<file path="config.mk">
export PLATFORM = asap7
export DESIGN_NAME = io_serial_port_flat
export DESIGN_NICKNAME = d
export VERILOG_FILES = /design/src/rtl/io_serial_port_if.sv /design/src/rtl/io_serial_port.sv /design/src/flat_wrapper.sv
export SDC_FILE = /design/constraint.sdc
export NUM_CORES = 1
export LEC_CHECK = 0
export BUFFER_PORTS_ARGS = -buffer_cell BUFx4_ASAP7_75t_R
export CAP_MARGIN = 30
export CORE_MARGIN = 2.5
export CORE_UTILIZATION = 55
export CORNER = BC
export DETAILED_ROUTE_END_ITERATION = 12
export PLACE_DENSITY = 0.75
export SYNTH_ARGS = -nofsm -noshare
export SYNTH_HDL_FRONTEND = slang
export SYNTH_SLANG_ARGS = --single-unit
</file>
<file path="constraint.sdc">
# times in ps, capacitances in fF
create_clock -name clk -period 285 [get_ports clk]
set_input_delay 14.25 -clock clk [delete_from_list [all_inputs] [get_ports clk]]
set_output_delay 14.25 -clock clk [all_outputs]
set_load 1 [all_outputs]
</file>
<file path="src/rtl/io_serial_port_if.sv">
// CPU I/O bus as seen by a peripheral: strobes, port select, write data and zero-latency read data.
interface io_serial_port_if;
   logic       rd;
   logic       wr;
   logic [1:0] rs;
   logic [7:0] wdata;
   logic [7:0] rdata;

   modport master (output rd, wr, rs, wdata, input rdata);
   modport slave  (input rd, wr, rs, wdata, output rdata);
endinterface

</file>
<file path="src/rtl/io_serial_port.sv">
// Four-port I/O responder: 8N1 transmitter behind a small FIFO, single-byte 8N1 receiver
// with overrun/framing flags, and an 8-bit GPIO output/input pair.
module io_serial_port #(
   parameter int unsigned DIV        = 16,
   parameter int unsigned FIFO_DEPTH = 4
) (
   input  logic            clk,
   input  logic            rst,
   io_serial_port_if.slave bus,
   output logic            txd,
   input  logic            rxd,
   output logic [7:0]      gpio_out,
   input  logic [7:0]      gpio_in
);
   localparam int unsigned AW = $clog2(FIFO_DEPTH);
   localparam int unsigned PW = AW + 1;
   localparam int unsigned CW = 8;

   localparam logic [CW-1:0] BAUD_LAST = CW'(DIV - 1);
   localparam logic [CW-1:0] HALF_LAST = CW'(DIV / 2 - 1);

   localparam logic [1:0] ST_IDLE  = 2'd0;
   localparam logic [1:0] ST_START = 2'd1;
   localparam logic [1:0] ST_DATA  = 2'd2;
   localparam logic [1:0] ST_STOP  = 2'd3;

   // Port decode
   logic wr_tx_c, wr_ctl_c, wr_gpio_c, rd_rx_c;

   assign wr_tx_c   = bus.wr && (bus.rs == 2'd0);
   assign wr_ctl_c  = bus.wr && (bus.rs == 2'd1);
   assign wr_gpio_c = bus.wr && (bus.rs == 2'd2);
   assign rd_rx_c   = bus.rd && (bus.rs == 2'd0);

   // TX FIFO; the extra pointer bit distinguishes full from empty
   logic [7:0]    fifo_mem [FIFO_DEPTH];
   logic [PW-1:0] wptr, wptr_d;
   logic [PW-1:0] rptr, rptr_d;
   logic          fifo_empty_c, fifo_full_c, push_c, pop_c;
   logic [7:0]    fifo_head_c;

   assign fifo_empty_c = (wptr == rptr);
   assign fifo_full_c  = (wptr[AW] != rptr[AW]) && (wptr[AW-1:0] == rptr[AW-1:0]);
   assign fifo_head_c  = fifo_mem[rptr[AW-1:0]];
   assign push_c       = wr_tx_c && (!fifo_full_c || pop_c);
   assign wptr_d       = push_c ? wptr + PW'(1) : wptr;
   assign rptr_d       = pop_c  ? rptr + PW'(1) : rptr;

   always_ff @(posedge clk) begin
      if (push_c) fifo_mem[wptr[AW-1:0]] <= bus.wdata;
   end

   // Transmitter
   logic [1:0]    tx_state, tx_state_d;
   logic [CW-1:0] tx_baud, tx_baud_d;
   logic [2:0]    tx_bit, tx_bit_d;
   logic [7:0]    tx_shift, tx_shift_d;
   logic          txd_d;
   logic          tx_idle_c;

   assign tx_idle_c = fifo_empty_c && (tx_state == ST_IDLE);

   always_comb begin
      tx_state_d = tx_state;
      tx_baud_d  = tx_baud;
      tx_bit_d   = tx_bit;
      tx_shift_d = tx_shift;
      txd_d      = txd;
      pop_c      = 1'b0;
      case (tx_state)
         ST_IDLE: begin
            if (!fifo_empty_c) begin
               pop_c      = 1'b1;
               tx_shift_d = fifo_head_c;
               tx_baud_d  = '0;
               txd_d      = 1'b0;
               tx_state_d = ST_START;
            end
         end
         ST_START: begin
            if (tx_baud == BAUD_LAST) begin
               tx_baud_d  = '0;
               tx_bit_d   = '0;
               txd_d      = tx_shift[0];
               tx_shift_d = {1'b0, tx_shift[7:1]};
               tx_state_d = ST_DATA;
            end else begin
               tx_baud_d = tx_baud + CW'(1);
            end
         end
         ST_DATA: begin
            if (tx_baud == BAUD_LAST) begin
               tx_baud_d = '0;
               if (tx_bit == 3'd7) begin
                  txd_d      = 1'b1;
                  tx_state_d = ST_STOP;
               end else begin
                  tx_bit_d   = tx_bit + 3'd1;
                  txd_d      = tx_shift[0];
                  tx_shift_d = {1'b0, tx_shift[7:1]};
               end
            end else begin
               tx_baud_d = tx_baud + CW'(1);
            end
         end
         ST_STOP: begin
            // A queued byte starts immediately so back-to-back frames have no idle gap
            if (tx_baud == BAUD_LAST) begin
               tx_baud_d = '0;
               if (!fifo_empty_c) begin
                  pop_c      = 1'b1;
                  tx_shift_d = fifo_head_c;
                  txd_d      = 1'b0;
                  tx_state_d = ST_START;
               end else begin
                  tx_state_d = ST_IDLE;
               end
            end else begin
               tx_baud_d = tx_baud + CW'(1);
            end
         end
         default: tx_state_d = ST_IDLE;
      endcase
   end

   always_ff @(posedge clk) begin
      if (rst) begin
         tx_state <= ST_IDLE;
         tx_baud  <= '0;
         tx_bit   <= '0;
         tx_shift <= '0;
         txd      <= 1'b1;
         wptr     <= '0;
         rptr     <= '0;
      end else begin
         tx_state <= tx_state_d;
         tx_baud  <= tx_baud_d;
         tx_bit   <= tx_bit_d;
         tx_shift <= tx_shift_d;
         txd      <= txd_d;
         wptr     <= wptr_d;
         rptr     <= rptr_d;
      end
   end

   // Receiver; rxd_q holds the previous synchronised sample for falling-edge detection
   logic          rxd_m, rxd_s, rxd_q;
   logic [1:0]    rx_state, rx_state_d;
   logic [CW-1:0] rx_baud, rx_baud_d;
   logic [2:0]    rx_bit, rx_bit_d;
   logic [7:0]    rx_shift, rx_shift_d;
   logic [7:0]    rx_data, rx_data_d;
   logic          rx_valid, rx_valid_d;
   logic          ovr, ovr_d;
   logic          ferr, ferr_d;
   logic          rx_done_c;

   always_comb begin
      rx_state_d = rx_state;
      rx_baud_d  = rx_baud;
      rx_bit_d   = rx_bit;
      rx_shift_d = rx_shift;
      rx_done_c  = 1'b0;
      case (rx_state)
         ST_IDLE: begin
            if (rxd_q && !rxd_s) begin
               rx_baud_d  = '0;
               rx_state_d = ST_START;
            end
         end
         ST_START: begin
            // Mid-bit recheck rejects short low glitches
            if (rx_baud == HALF_LAST) begin
               rx_baud_d  = '0;
               rx_bit_d   = '0;
               rx_state_d = rxd_s ? ST_IDLE : ST_DATA;
            end else begin
               rx_baud_d = rx_baud + CW'(1);
            end
         end
         ST_DATA: begin
            if (rx_baud == BAUD_LAST) begin
               rx_baud_d  = '0;
               rx_shift_d = {rxd_s, rx_shift[7:1]};
               if (rx_bit == 3'd7) rx_state_d = ST_STOP;
               else                rx_bit_d   = rx_bit + 3'd1;
            end else begin
               rx_baud_d = rx_baud + CW'(1);
            end
         end
         ST_STOP: begin
            if (rx_baud == BAUD_LAST) begin
               rx_baud_d  = '0;
               rx_done_c  = 1'b1;
               rx_state_d = ST_IDLE;
            end else begin
               rx_baud_d = rx_baud + CW'(1);
            end
         end
         default: rx_state_d = ST_IDLE;
      endcase
   end

   // Flag updates: clears first, so a same-edge set always wins; a same-edge read frees the buffer
   always_comb begin
      rx_data_d  = rx_data;
      rx_valid_d = rx_valid && !rd_rx_c;
      ovr_d      = ovr  && !(wr_ctl_c && bus.wdata[3]);
      ferr_d     = ferr && !(wr_ctl_c && bus.wdata[4]);
      if (rx_done_c) begin
         if (!rxd_s) begin
            ferr_d = 1'b1;
         end else if (!rx_valid || rd_rx_c) begin
            rx_data_d  = rx_shift;
            rx_valid_d = 1'b1;
         end else begin
            ovr_d = 1'b1;
         end
      end
   end

   always_ff @(posedge clk) begin
      if (rst) begin
         rxd_m    <= 1'b1;
         rxd_s    <= 1'b1;
         rxd_q    <= 1'b1;
         rx_state <= ST_IDLE;
         rx_baud  <= '0;
         rx_bit   <= '0;
         rx_shift <= '0;
         rx_data  <= '0;
         rx_valid <= 1'b0;
         ovr      <= 1'b0;
         ferr     <= 1'b0;
      end else begin
         rxd_m    <= rxd;
         rxd_s    <= rxd_m;
         rxd_q    <= rxd_s;
         rx_state <= rx_state_d;
         rx_baud  <= rx_baud_d;
         rx_bit   <= rx_bit_d;
         rx_shift <= rx_shift_d;
         rx_data  <= rx_data_d;
         rx_valid <= rx_valid_d;
         ovr      <= ovr_d;
         ferr     <= ferr_d;
      end
   end

   // GPIO
   logic [7:0] gpio_m, gpio_s;

   always_ff @(posedge clk) begin
      if (rst) begin
         gpio_m   <= '0;
         gpio_s   <= '0;
         gpio_out <= '0;
      end else begin
         gpio_m   <= gpio_in;
         gpio_s   <= gpio_m;
         if (wr_gpio_c) gpio_out <= bus.wdata;
      end
   end

   // Read mux, zero when not reading
   always_comb begin
      bus.rdata = '0;
      if (bus.rd) begin
         case (bus.rs)
            2'd0:    bus.rdata = rx_data;
            2'd1:    bus.rdata = {3'b000, ferr, ovr, rx_valid, tx_idle_c, fifo_full_c};
            2'd2:    bus.rdata = gpio_out;
            default: bus.rdata = gpio_s;
         endcase
      end
   end
endmodule

</file>
<file path="src/flat_wrapper.sv">
// flat-port wrapper written by rule: the top's interface ports become plain ports
module io_serial_port_flat 
#(
   parameter int unsigned DIV        = 16,
   parameter int unsigned FIFO_DEPTH = 4
)
  (clk, rst, txd, rxd, gpio_out, gpio_in, bus_rd, bus_wr, bus_rs, bus_wdata, bus_rdata);
  io_serial_port_if bus_i ();
  input  logic clk;
  input  logic rst;
  output logic txd;
  input  logic rxd;
  output logic [7:0] gpio_out;
  input  logic [7:0] gpio_in;
  input wire logic [$bits(bus_i.rd)-1:0] bus_rd;
  input wire logic [$bits(bus_i.wr)-1:0] bus_wr;
  input wire logic [$bits(bus_i.rs)-1:0] bus_rs;
  input wire logic [$bits(bus_i.wdata)-1:0] bus_wdata;
  output wire logic [$bits(bus_i.rdata)-1:0] bus_rdata;
  assign bus_i.rd = bus_rd;
  assign bus_i.wr = bus_wr;
  assign bus_i.rs = bus_rs;
  assign bus_i.wdata = bus_wdata;
  assign bus_rdata = bus_i.rdata;
  io_serial_port #(.DIV(DIV), .FIFO_DEPTH(FIFO_DEPTH)) u_core (.clk(clk), .rst(rst), .bus(bus_i), .txd(txd), .rxd(rxd), .gpio_out(gpio_out), .gpio_in(gpio_in));
endmodule
</file>
==> impl_metrics.env, run 1 <==
export IMPL_p_leak_nw=64.70
export IMPL_dr_pass1_iters=4
export IMPL_nFillCells=735
export IMPL_crit_path_max_incr_delay_ps=53
export IMPL_hold_depth=4
export IMPL_gp_routability_congestion=0.5400
export IMPL_slowest_stage="DFFHQNx2"
export IMPL_cts_root_buf="BUFx4"
export IMPL_fp_dieArea_um2=302.2
export IMPL_vias_per_cell=6.955
export IMPL_synth_area_leaders="DFFHQNx1 (42%), NAND2x1 (9.3%), OA211x2 (9.0%)"
export IMPL_worstHoldStart="bus_wdata[7]"
export IMPL_grt_ovfl_total=0
export IMPL_hold_path_class="input port to flip-flop"
export IMPL_cp_top_family="simple AND/OR/NAND/NOR gates"
export IMPL_ant_nets=0
export IMPL_layout_commonest_cell="DFFHQNx1"
export IMPL_ctsHtreeMaxLevel=4
export IMPL_setup_tns_ps=0
export IMPL_cp_start_kind="flip-flop"
export IMPL_peakVddDrop_uv=6958
export IMPL_r2r_slack_ps=37
export IMPL_cts_buffers=17
export IMPL_die_x_um=17.38
export IMPL_synth_top_area_frac=0.4183
export IMPL_core_area_um2=149.6
export IMPL_max_freq_mhz=3619
export IMPL_drcViolationCount=0
export IMPL_clockBufferDepth=2
export IMPL_m3WireLength_um=765
export IMPL_synth_cell_types=34
export IMPL_rows=45
export IMPL_drive_gt1_frac=0.4074
export IMPL_port_buffers=39
export IMPL_cts_tree="built"
export IMPL_crit_buf_inv=1
export IMPL_gr_usage_all_layers=0.06302
export IMPL_grt_max_degree=44
export IMPL_pin_count=40
export IMPL_layout_common_cells="DFFHQNx1 (120), NAND2x1 (90), INVx1 (73), OA211x2 (65), BUFx2 (52)"
export IMPL_yosys_warnings=1
export IMPL_routed_via_count=5731
export IMPL_synthesis_area_um2=84.35
export IMPL_skew_ps=3.543
export IMPL_yosysSeqAreaShare=0.4183
export IMPL_clk_pin_slew_ps=11
export IMPL_finalHoldViolCount=0
export IMPL_wl_m2_um=604
export IMPL_drt_wirelength_per_cell_um=1.885
export IMPL_clk_latency_ps=61
export IMPL_cp_arrival_ps=262
export IMPL_final_area_um2=98.44
export IMPL_crit_path_end_kind="output port"
export IMPL_rr_startpoint="u_core.tx_baud[1]$_SDFFE_PP0P_"
export IMPL_status="complete, no violations"
export IMPL_synth_nets=668
export IMPL_min_period_ps=276.3
export IMPL_cp_max_fo=8
export IMPL_finalCritPeriodShare=0.9694
export IMPL_ys_ff_latch=121
export IMPL_worstPathCellList="XNOR2x2, AND3x2, AND2x2, OR3x1, OA211x2, BUFx4"
export IMPL_place_area_um2=87.49
export IMPL_drv_slew=0
export IMPL_maxCapViolations=0
export IMPL_grt_pass1_vias=5390
export IMPL_drt_iter0_drc=166
export IMPL_crit_cells=6
export IMPL_initial_utilization=0.5638
export IMPL_syn_avg_cell_area_um2=0.1308
export IMPL_fp_dieH_um=17.38
export IMPL_num_antenna_cells=0
export IMPL_setup_viol=0
export IMPL_synth_area_leader_cell="DFFHQNx1"
export IMPL_dr_wl_m4_um=142
export IMPL_worst_setup_path_type="flip-flop to output port"
export IMPL_r2r_end="u_core.fifo_mem[1][6]$_DFFE_PP_"
export IMPL_clkSinkCount=121
export IMPL_grt_first_pass_wirelength_um=2508
export IMPL_required_ps=271
export IMPL_dp_hpwl_um=1090
export IMPL_drt_total_wl_um=1553
export IMPL_powerDensity_nw_per_um2=23860
export IMPL_ff2ff_path_depth=5
export IMPL_min_to="u_core.fifo_mem[3][7]$_DFFE_PP_"
export IMPL_rsz0062_at_grt="no"
export IMPL_worst_pin_slew_ps=105.1
export IMPL_postSynthCellCount=645
export IMPL_nets=744
export IMPL_worstSetupStartpoint="u_core.rptr[0]$_SDFFE_PP0P_"
export IMPL_area_growth_pct=16.72
export IMPL_slew_headroom=0.6715
-- state kept, by name (all words and copies together), names as in the netlist, named ones only --
| signal | cells |
|---|---|
| u_core.fifo_mem | 32 |
| u_core.gpio_m | 8 |
| u_core.gpio_out | 8 |
| u_core.gpio_s | 8 |
| u_core.rx_baud | 8 |
| u_core.rx_data | 8 |
| u_core.rx_shift | 8 |
| u_core.tx_baud | 8 |
| u_core.tx_shift | 8 |
| u_core.rptr | 3 |
| u_core.rx_bit | 3 |
| u_core.tx_bit | 3 |
| u_core.wptr | 3 |
| u_core.rx_state | 2 |
| u_core.tx_state | 2 |
| u_core.ferr | 1 |
| u_core.ovr | 1 |
| u_core.rx_valid | 1 |
| u_core.rxd_m | 1 |
| u_core.rxd_q | 1 |
| u_core.rxd_s | 1 |
| u_core.txd | 1 |
-- layer usage --
layer | track usage | part of all wire | vias to the layer above
M1 | - | - | 2366
M2 | 0.1298 | 0.39 | 3085
M3 | 0.1279 | 0.49 | 235
M4 | 0.02955 | 0.091 | 45
M5 | 0.01841 | 0.026 | 0
M6 | 0 | 0 | 0
M7 | 0 | 0 | -
-- cell families after synthesis --
group,share of synthesized area
xor+xnor,0.01711
buf+inv,0.08608
simple gates,0.2339
flops,0.4183
compound gates,0.2446
-- metrics by stage --
step | setup WS [ps] | utilization | power [mW] | instances | hold slack [ps]
after floorplan | 62.05 | - | 1.297 | 645 | 16.40
after global placement | 41.86 | 0.5849 | 1.356 | 741 | 32.29
after detailed placement | 39.29 | 0.5849 | 1.364 | 741 | 31.84
after CTS | 8.009 | 0.6581 | 2.356 | 824 | 1.187
after global routing | 0.6709 | 0.6581 | 2.405 | 824 | 0.1908
final | 8.710 | 0.6581 | 2.349 | 824 | 2.822
-- what timing repair did --
item                                    CTS  global route
hold buffers                             51             0
resized for setup                         2             0
endpoints found under the setup margin    1             0
endpoints found under the hold margin    73             0
setup buffers                             0             0
-- power by group --
| group | leakage [nW] | switching, mW | internal [mW] |
|---|---|---|---|
| Combinational | 38.9 | 0.244 | 0.302 |
| Sequential | 18.8 | 0.0571 | 0.761 |
| Clock | 6.98 | 0.278 | 0.706 |
| Total | 64.7 | 0.580 | 1.77 |
-- worst reg2reg max path, stage delays in order, from the launching register on --
cell and delay, ps:
DFFHQNx1 50, OR4x1 41, OR5x2 50, AO21x1 54, NAND2x1 25, OA21x2 18
-- how the worst max path moves through the flow --
stage	to	slack, ps
5_1_grt	bus_rdata[1]	0.7
4_1_cts	bus_rdata[1]	8
6_report	bus_rdata[1]	9
3_5_place_dp	u_core.fifo_mem[1][6]$_DFFE_PP_	39
3_3_place_gp	u_core.fifo_mem[1][2]$_DFFE_PP_	42
2_1_floorplan	u_core.wptr[2]$_SDFFE_PP0P_	62
-- synth_stat cells, drive strengths merged --
library cell,count
AND2,34
AND3,12
AND4,8
AND5,2
AO21,35
AO221,2
AO222,1
AO32,1
AOI21,12
AOI211,2
AOI221,2
BUF,40
DFFHQN,121
INV,73
NAND2,91
NAND3,3
NOR2,16
NOR3,1
OA21,51
OA211,65
OA222,1
OAI21,11
OAI22,4
OR2,5
OR3,28
OR4,4
OR5,11
XNOR2,5
XOR2,4
-- final cells by class --
cell class,count,area (µm²),share of cell area
flip-flops and latches,121,35.30,0.3586
inverters,73,3.193,0.03243
clock inverters,2,0.1750,0.001777
well taps,90,2.624,0.02666
repair buffers,97,8.311,0.08442
clock buffers,30,7.028,0.07139
multi-input cells,411,41.82,0.4248
(Power assumes the default switching activity.)
==> run 2: changes to the inputs <==
- REMOVE_ABC_BUFFERS: unset -> 1
==> run 2 against run 1 <==
  * Register-to-register slack about the same
  * Clock power decreased by 13%
  * Clock skew increased by 0.32 ps
  * Worst setup slack got worse by 0.81 ps
  * Maximum frequency decreased by 0.29%
  * Clock-buffer cell count decreased by 4
  * Final cell count unchanged
  * Utilization decreased by 0.65 points
  * Hold slack improved by 0.14 ps
  * Wire length decreased by 0.26%
==> impl_metrics.env, run 2 (same netlist as run 1, synthesis figures left out) <==
export IMPL_min_to="u_core.fifo_mem[1][6]$_DFFE_PP_"
export IMPL_fp_dieArea_um2=302.2
export IMPL_dpl_cell_count=741
export IMPL_nFillCells=726
export IMPL_slowest_stage="DFFHQNx2"
export IMPL_required_ps=271
export IMPL_worstPathCellList="XNOR2x2, AND3x2, AND2x2, OR3x1, OA211x2, BUFx4"
export IMPL_setup_viol=0
export IMPL_rr_startpoint="u_core.tx_baud[1]$_SDFFE_PP0P_"
export IMPL_r2r_end="u_core.fifo_mem[1][7]$_DFFE_PP_"
export IMPL_core_area_um2=149.6
export IMPL_drt_iter0_drc=149
export IMPL_powerDensity_nw_per_um2=22750
export IMPL_status="complete, no violations"
export IMPL_fp_dieH_um=17.38
export IMPL_gr_usage_all_layers=0.06352
export IMPL_nets=744
export IMPL_layout_commonest_cell="DFFHQNx1"
export IMPL_cp_max_fo=8
export IMPL_grt_ovfl_total=0
export IMPL_largest_reg_flops=32
export IMPL_vias_per_cell=6.982
export IMPL_ff2ff_path_depth=5
export IMPL_setup_tns_ps=0
export IMPL_min_period_ps=277.1
export IMPL_drt_wirelength_per_cell_um=1.880
export IMPL_grt_pass1_vias=5326
export IMPL_crit_buf_inv=1
export IMPL_pin_count=40
export IMPL_r2r_slack_ps=38
export IMPL_area_growth_pct=15.56
export IMPL_ant_nets=0
export IMPL_finalHoldViolCount=0
export IMPL_worst_pin_slew_ps=108.5
export IMPL_maxCapViolations=0
export IMPL_initial_utilization=0.5638
export IMPL_multi_input_area_um2=41.82
export IMPL_rows=45
export IMPL_m3WireLength_um=759
export IMPL_dp_hpwl_um=1073
export IMPL_hold_depth=4
export IMPL_hold_path_class="input port to flip-flop"
export IMPL_layout_common_cells="DFFHQNx1 (119), NAND2x1 (90), INVx1 (73), OA211x2 (65), BUFx2 (52)"
export IMPL_clkSinkCount=121
export IMPL_crit_path_max_incr_delay_ps=53
export IMPL_rsz0062_at_grt="no"
export IMPL_drcViolationCount=0
export IMPL_grt_max_degree=40
export IMPL_register_area_um2=35.31
export IMPL_worst_setup_path_type="flip-flop to output port"
export IMPL_cp_arrival_ps=263
export IMPL_slew_headroom=0.6610
export IMPL_fin_cells=824
export IMPL_clk_pin_slew_ps=11
export IMPL_port_buffers=39
export IMPL_crit_path_end_kind="output port"
export IMPL_routed_via_count=5753
export IMPL_grt_first_pass_wirelength_um=2533
export IMPL_drv_slew=0
export IMPL_ctsHtreeMaxLevel=4
export IMPL_cts_root_buf="BUFx4"
export IMPL_die_x_um=17.38
export IMPL_peakVddDrop_uv=7251
export IMPL_cts_buffers=17
export IMPL_clockBufferDepth=2
export IMPL_num_antenna_cells=0
export IMPL_skew_ps=3.863
export IMPL_hold_worst_slack_ps=2.962
export IMPL_drt_total_wl_um=1549
export IMPL_gp_routability_congestion=0.5382
export IMPL_dr_wl_m4_um=138
export IMPL_clk_latency_ps=62
export IMPL_max_freq_mhz=3609
export IMPL_worstHoldStart="bus_wdata[6]"
export IMPL_wl_m2_um=618
export IMPL_cp_start_kind="flip-flop"
export IMPL_dr_pass1_iters=3
export IMPL_finish_utilization=0.6516
export IMPL_cp_top_family="simple AND/OR/NAND/NOR gates"
export IMPL_drive_gt1_frac=0.4087
export IMPL_cts_tree="built"
export IMPL_p_leak_nw=63.68
export IMPL_finalCritPeriodShare=0.9723
-- run 2: cell count changes in the layout (fill, tap and decap cells not counted), sizes merged --
cell,before,now
INV,75,79
BUF,127,123
-- run 2: worst max-delay path by stage --
| stage | from | to | cells after the start |
|---|---|---|---|
| after global routing | u_core.rptr[0]$_SDFFE_PP0P_ | bus_rdata[1] | 6 |
| after global placement | u_core.tx_baud[1]$_SDFFE_PP0P_ | u_core.fifo_mem[1][7]$_DFFE_PP_ | 5 |
| after detailed placement | u_core.tx_baud[1]$_SDFFE_PP0P_ | u_core.fifo_mem[1][5]$_DFFE_PP_ | 5 |
| final | u_core.rptr[0]$_SDFFE_PP0P_ | bus_rdata[1] | 6 |
| after CTS | u_core.rptr[0]$_SDFFE_PP0P_ | bus_rdata[1] | 6 |
| after floorplan | u_core.tx_baud[0]$_SDFFE_PP0P_ | u_core.wptr[2]$_SDFFE_PP0P_ | 5 |
-- run 2: worst min-delay path, stage by stage --
cell    delay (ps)
BUFx2           10
BUFx4           17
BUFx2           17
OA21x2          17
-- run 2: through the flow --
stage / total power, mW / worst slack [ps] / area [µm²]
2_1_floorplan: 1.271 / 25.21 / 80.28
3_3_place_gp: 1.356 / 40.21 / 87.55
3_5_place_dp: 1.362 / 37.89 / 87.55
4_1_cts: 2.223 / 7.853 / 97.45
5_1_grt: 2.274 / 0.003664 / 97.47
6_report: 2.217 / 7.895 / 97.47
-- run 2: timing repair --
item / 4_1_cts / 5_1_grt
endpoints found under the hold margin: 73 / 0
hold buffers: 51 / 0
setup buffers: 0 / 0
setup endpoints to repair: 1 / 1
resized for setup: 2 / 1
-- run 2: layout make-up --
cell class              instances  area share
multi-input cells             411      0.4290
flip-flops and latches        121      0.3623
inverters                      73     0.03276
well taps                      90     0.02693
clock inverters                 6    0.004787
clock buffers                  26     0.05834
repair buffers                 97     0.08586
-- run 2: power by group --
part / internal [mW] / total (mW) / leakage, nW / switching (mW)
clock network: 0.573 / 0.855 / 5.81 / 0.282
registers: 0.761 / 0.818 / 18.8 / 0.0574
logic: 0.302 / 0.543 / 39.0 / 0.241
-- run 2: layer usage --
metal	part of all wire	track usage	vias up
M1	-	-	2366
M2	0.40	0.1401	3097
M3	0.49	0.1238	249
M4	0.089	0.02955	41
M5	0.021	0.01494	0
M6	0	0	0
M7	0	0	-
==> run 3: changes to the inputs <==
- CORE_MARGIN: 2.5 -> 1
==> run 3 against run 2 <==
  * Clock skew down 0.83 ps
  * Critical path type unchanged
  * Largest power group is now registers
  * Via count is 1.7% higher
  * Maximum frequency up 0.51%
  * Wire length decreased by 0.90%
  * Hold slack improved by 0.083 ps
  * Highest routed layer unchanged
  * Combinational power increased by 1%
==> impl_metrics.env, run 3 (same netlist as run 1, synthesis figures left out) <==
export IMPL_drt_wirelength_per_cell_um=1.865
export IMPL_pin_count=40
export IMPL_crit_path_end_kind="output port"
export IMPL_cts_tree="built"
export IMPL_clk_latency_ps=61
export IMPL_power_total_mw=2.160
export IMPL_ff2ff_path_depth=5
export IMPL_setup_viol=0
export IMPL_nFillCells=732
export IMPL_nets=745
export IMPL_min_period_ps=275.7
export IMPL_rows=45
export IMPL_p_leak_nw=63.17
export IMPL_drive_gt1_frac=0.4065
export IMPL_num_antenna_cells=0
export IMPL_finalHoldViolCount=0
export IMPL_routed_via_count=5850
export IMPL_crit_buf_inv=1
export IMPL_p_comb_frac=0.254
export IMPL_drt_iter0_drc=159
export IMPL_gp_routability_congestion=0.5515
export IMPL_status="complete, no violations"
export IMPL_clockBufferDepth=2
export IMPL_worstHoldStart="rst"
export IMPL_die_x_um=14.38
export IMPL_place_area_um2=87.58
export IMPL_slew_headroom=0.6783
export IMPL_skew_ps=3.029
export IMPL_peakVddDrop_uv=7336
export IMPL_ctsHtreeMaxLevel=4
export IMPL_pwr_share_clk=0.367
export IMPL_r2r_slack_ps=38
export IMPL_internal_power_mw=1.593
export IMPL_core_area_um2=149.6
export IMPL_cp_max_fo=8
export IMPL_slowest_stage="DFFHQNx2"
export IMPL_largest_reg_flops=32
export IMPL_grt_pass1_vias=5511
export IMPL_p_switching_mw=0.5676
export IMPL_layout_common_cells="DFFHQNx1 (120), NAND2x1 (90), INVx1 (73), OA211x2 (65)"
export IMPL_r2r_end="u_core.fifo_mem[1][1]$_DFFE_PP_"
export IMPL_crit_cells=6
export IMPL_fp_dieArea_um2=206.9
export IMPL_cts_buffers=17
export IMPL_pre_cts_ws_ps=37.78
export IMPL_cts_root_buf="BUFx4"
export IMPL_powerDensity_nw_per_um2=22280
export IMPL_clk_pin_slew_ps=11
export IMPL_crit_path_max_incr_delay_ps=53
export IMPL_layout_commonest_cell="DFFHQNx1"
export IMPL_vias_per_cell=7.108
export IMPL_hold_worst_slack_ps=3.045
export IMPL_cp_start_kind="flip-flop"
export IMPL_port_buffers=39
export IMPL_max_freq_mhz=3627
export IMPL_rsz0062_at_grt="no"
export IMPL_hold_depth=4
export IMPL_drv_slew=0
export IMPL_initial_utilization=0.5638
export IMPL_setup_ws_ps=9.308
export IMPL_drt_total_wl_um=1535
export IMPL_dp_hpwl_um=1036
export IMPL_dr_pass1_iters=4
export IMPL_fp_dieH_um=14.38
export IMPL_rr_startpoint="u_core.tx_baud[1]$_SDFFE_PP0P_"
export IMPL_final_area_um2=96.96
export IMPL_finalCritPeriodShare=0.9673
export IMPL_grt_ovfl_total=0
export IMPL_hold_path_class="input port to flip-flop"
export IMPL_switching_share=0.2627
export IMPL_ant_nets=0
export IMPL_finish_utilization=0.6481
export IMPL_worstPathCellList="XNOR2x2, AND3x2, AND2x2, OR3x1, OA211x2, BUFx4"
export IMPL_gr_usage_all_layers=0.09344
export IMPL_cp_top_family="simple AND/OR/NAND/NOR gates"
export IMPL_required_ps=271
export IMPL_setup_tns_ps=0
export IMPL_grt_first_pass_wirelength_um=2541
export IMPL_p_seq_frac=0.379
export IMPL_cp_arrival_ps=261
export IMPL_worst_setup_path_type="flip-flop to output port"
export IMPL_area_growth_pct=14.95
export IMPL_clkSinkCount=121
export IMPL_maxCapViolations=0
export IMPL_worst_pin_slew_ps=102.9
export IMPL_grt_max_degree=48
export IMPL_min_to="u_core.gpio_s[0]$_SDFF_PP0_"
export IMPL_fin_cells=823
export IMPL_dpl_cell_count=742
export IMPL_drcViolationCount=0
## run 3: cell types whose count changed in the layout (fill, tap and decap cells not counted), sizes merged
| cell | previous run | this run |
|---|---|---|
| INV | 79 | 76 |
| BUF | 123 | 125 |
## run 3: how the worst max path moves through the flow
stage / from / slack (ps) / endpoint
after floorplan: u_core.tx_baud[0]$_SDFFE_PP0P_ / 25 / u_core.wptr[2]$_SDFFE_PP0P_
after global placement: u_core.tx_baud[1]$_SDFFE_PP0P_ / 42 / u_core.fifo_mem[1][2]$_DFFE_PP_
after detailed placement: u_core.tx_baud[1]$_SDFFE_PP0P_ / 38 / u_core.fifo_mem[1][2]$_DFFE_PP_
after CTS: u_core.rptr[0]$_SDFFE_PP0P_ / 9 / bus_rdata[1]
after global routing: u_core.rptr[0]$_SDFFE_PP0P_ / 0.7 / bus_rdata[1]
final: u_core.rptr[0]$_SDFFE_PP0P_ / 9 / bus_rdata[1]
## run 3: area by class of cell
cell class	count	area, µm²	area share
Clock inverter	3	0.2187	0.002256
Tap cell	90	2.624	0.02707
Clock buffer	27	5.395	0.05564
Multi-Input combinational cell	411	41.82	0.4313
Sequential cell	121	35.30	0.3641
Timing Repair Buffer	98	8.413	0.08677
Inverter	73	3.193	0.03293
## run 3: per-layer routing
layer	routed length (µm)	GRT usage
M2	595	0.2065
M3	786	0.1932
M4	121	0.02861
M5	32	0.02527
M6	0	0
M7	0	0
## run 3: power groups by stage
stage / clock [mW] / combinational (mW) / sequential [mW]
after detailed placement: 0 / 0.527 / 0.837
after floorplan: 0 / 0.428 / 0.842
after global routing: 0.817 / 0.572 / 0.823
after global placement: 0 / 0.521 / 0.836
final: 0.793 / 0.549 / 0.819
after CTS: 0.799 / 0.547 / 0.819
## run 3: timing repair
item                       CTS  global route
hold endpoints to repair    72             0
setup endpoints to repair    1             0
setup buffers                1             0
hold buffers                50             0
resized for setup            2             0
## run 3: worst reg2reg max path, stage by stage (launching register included)
cell and delay, ps:
DFFHQNx1 50, OR4x1 41, OR5x2 50, AO21x1 54, NAND2x1 25, OA21x2 18
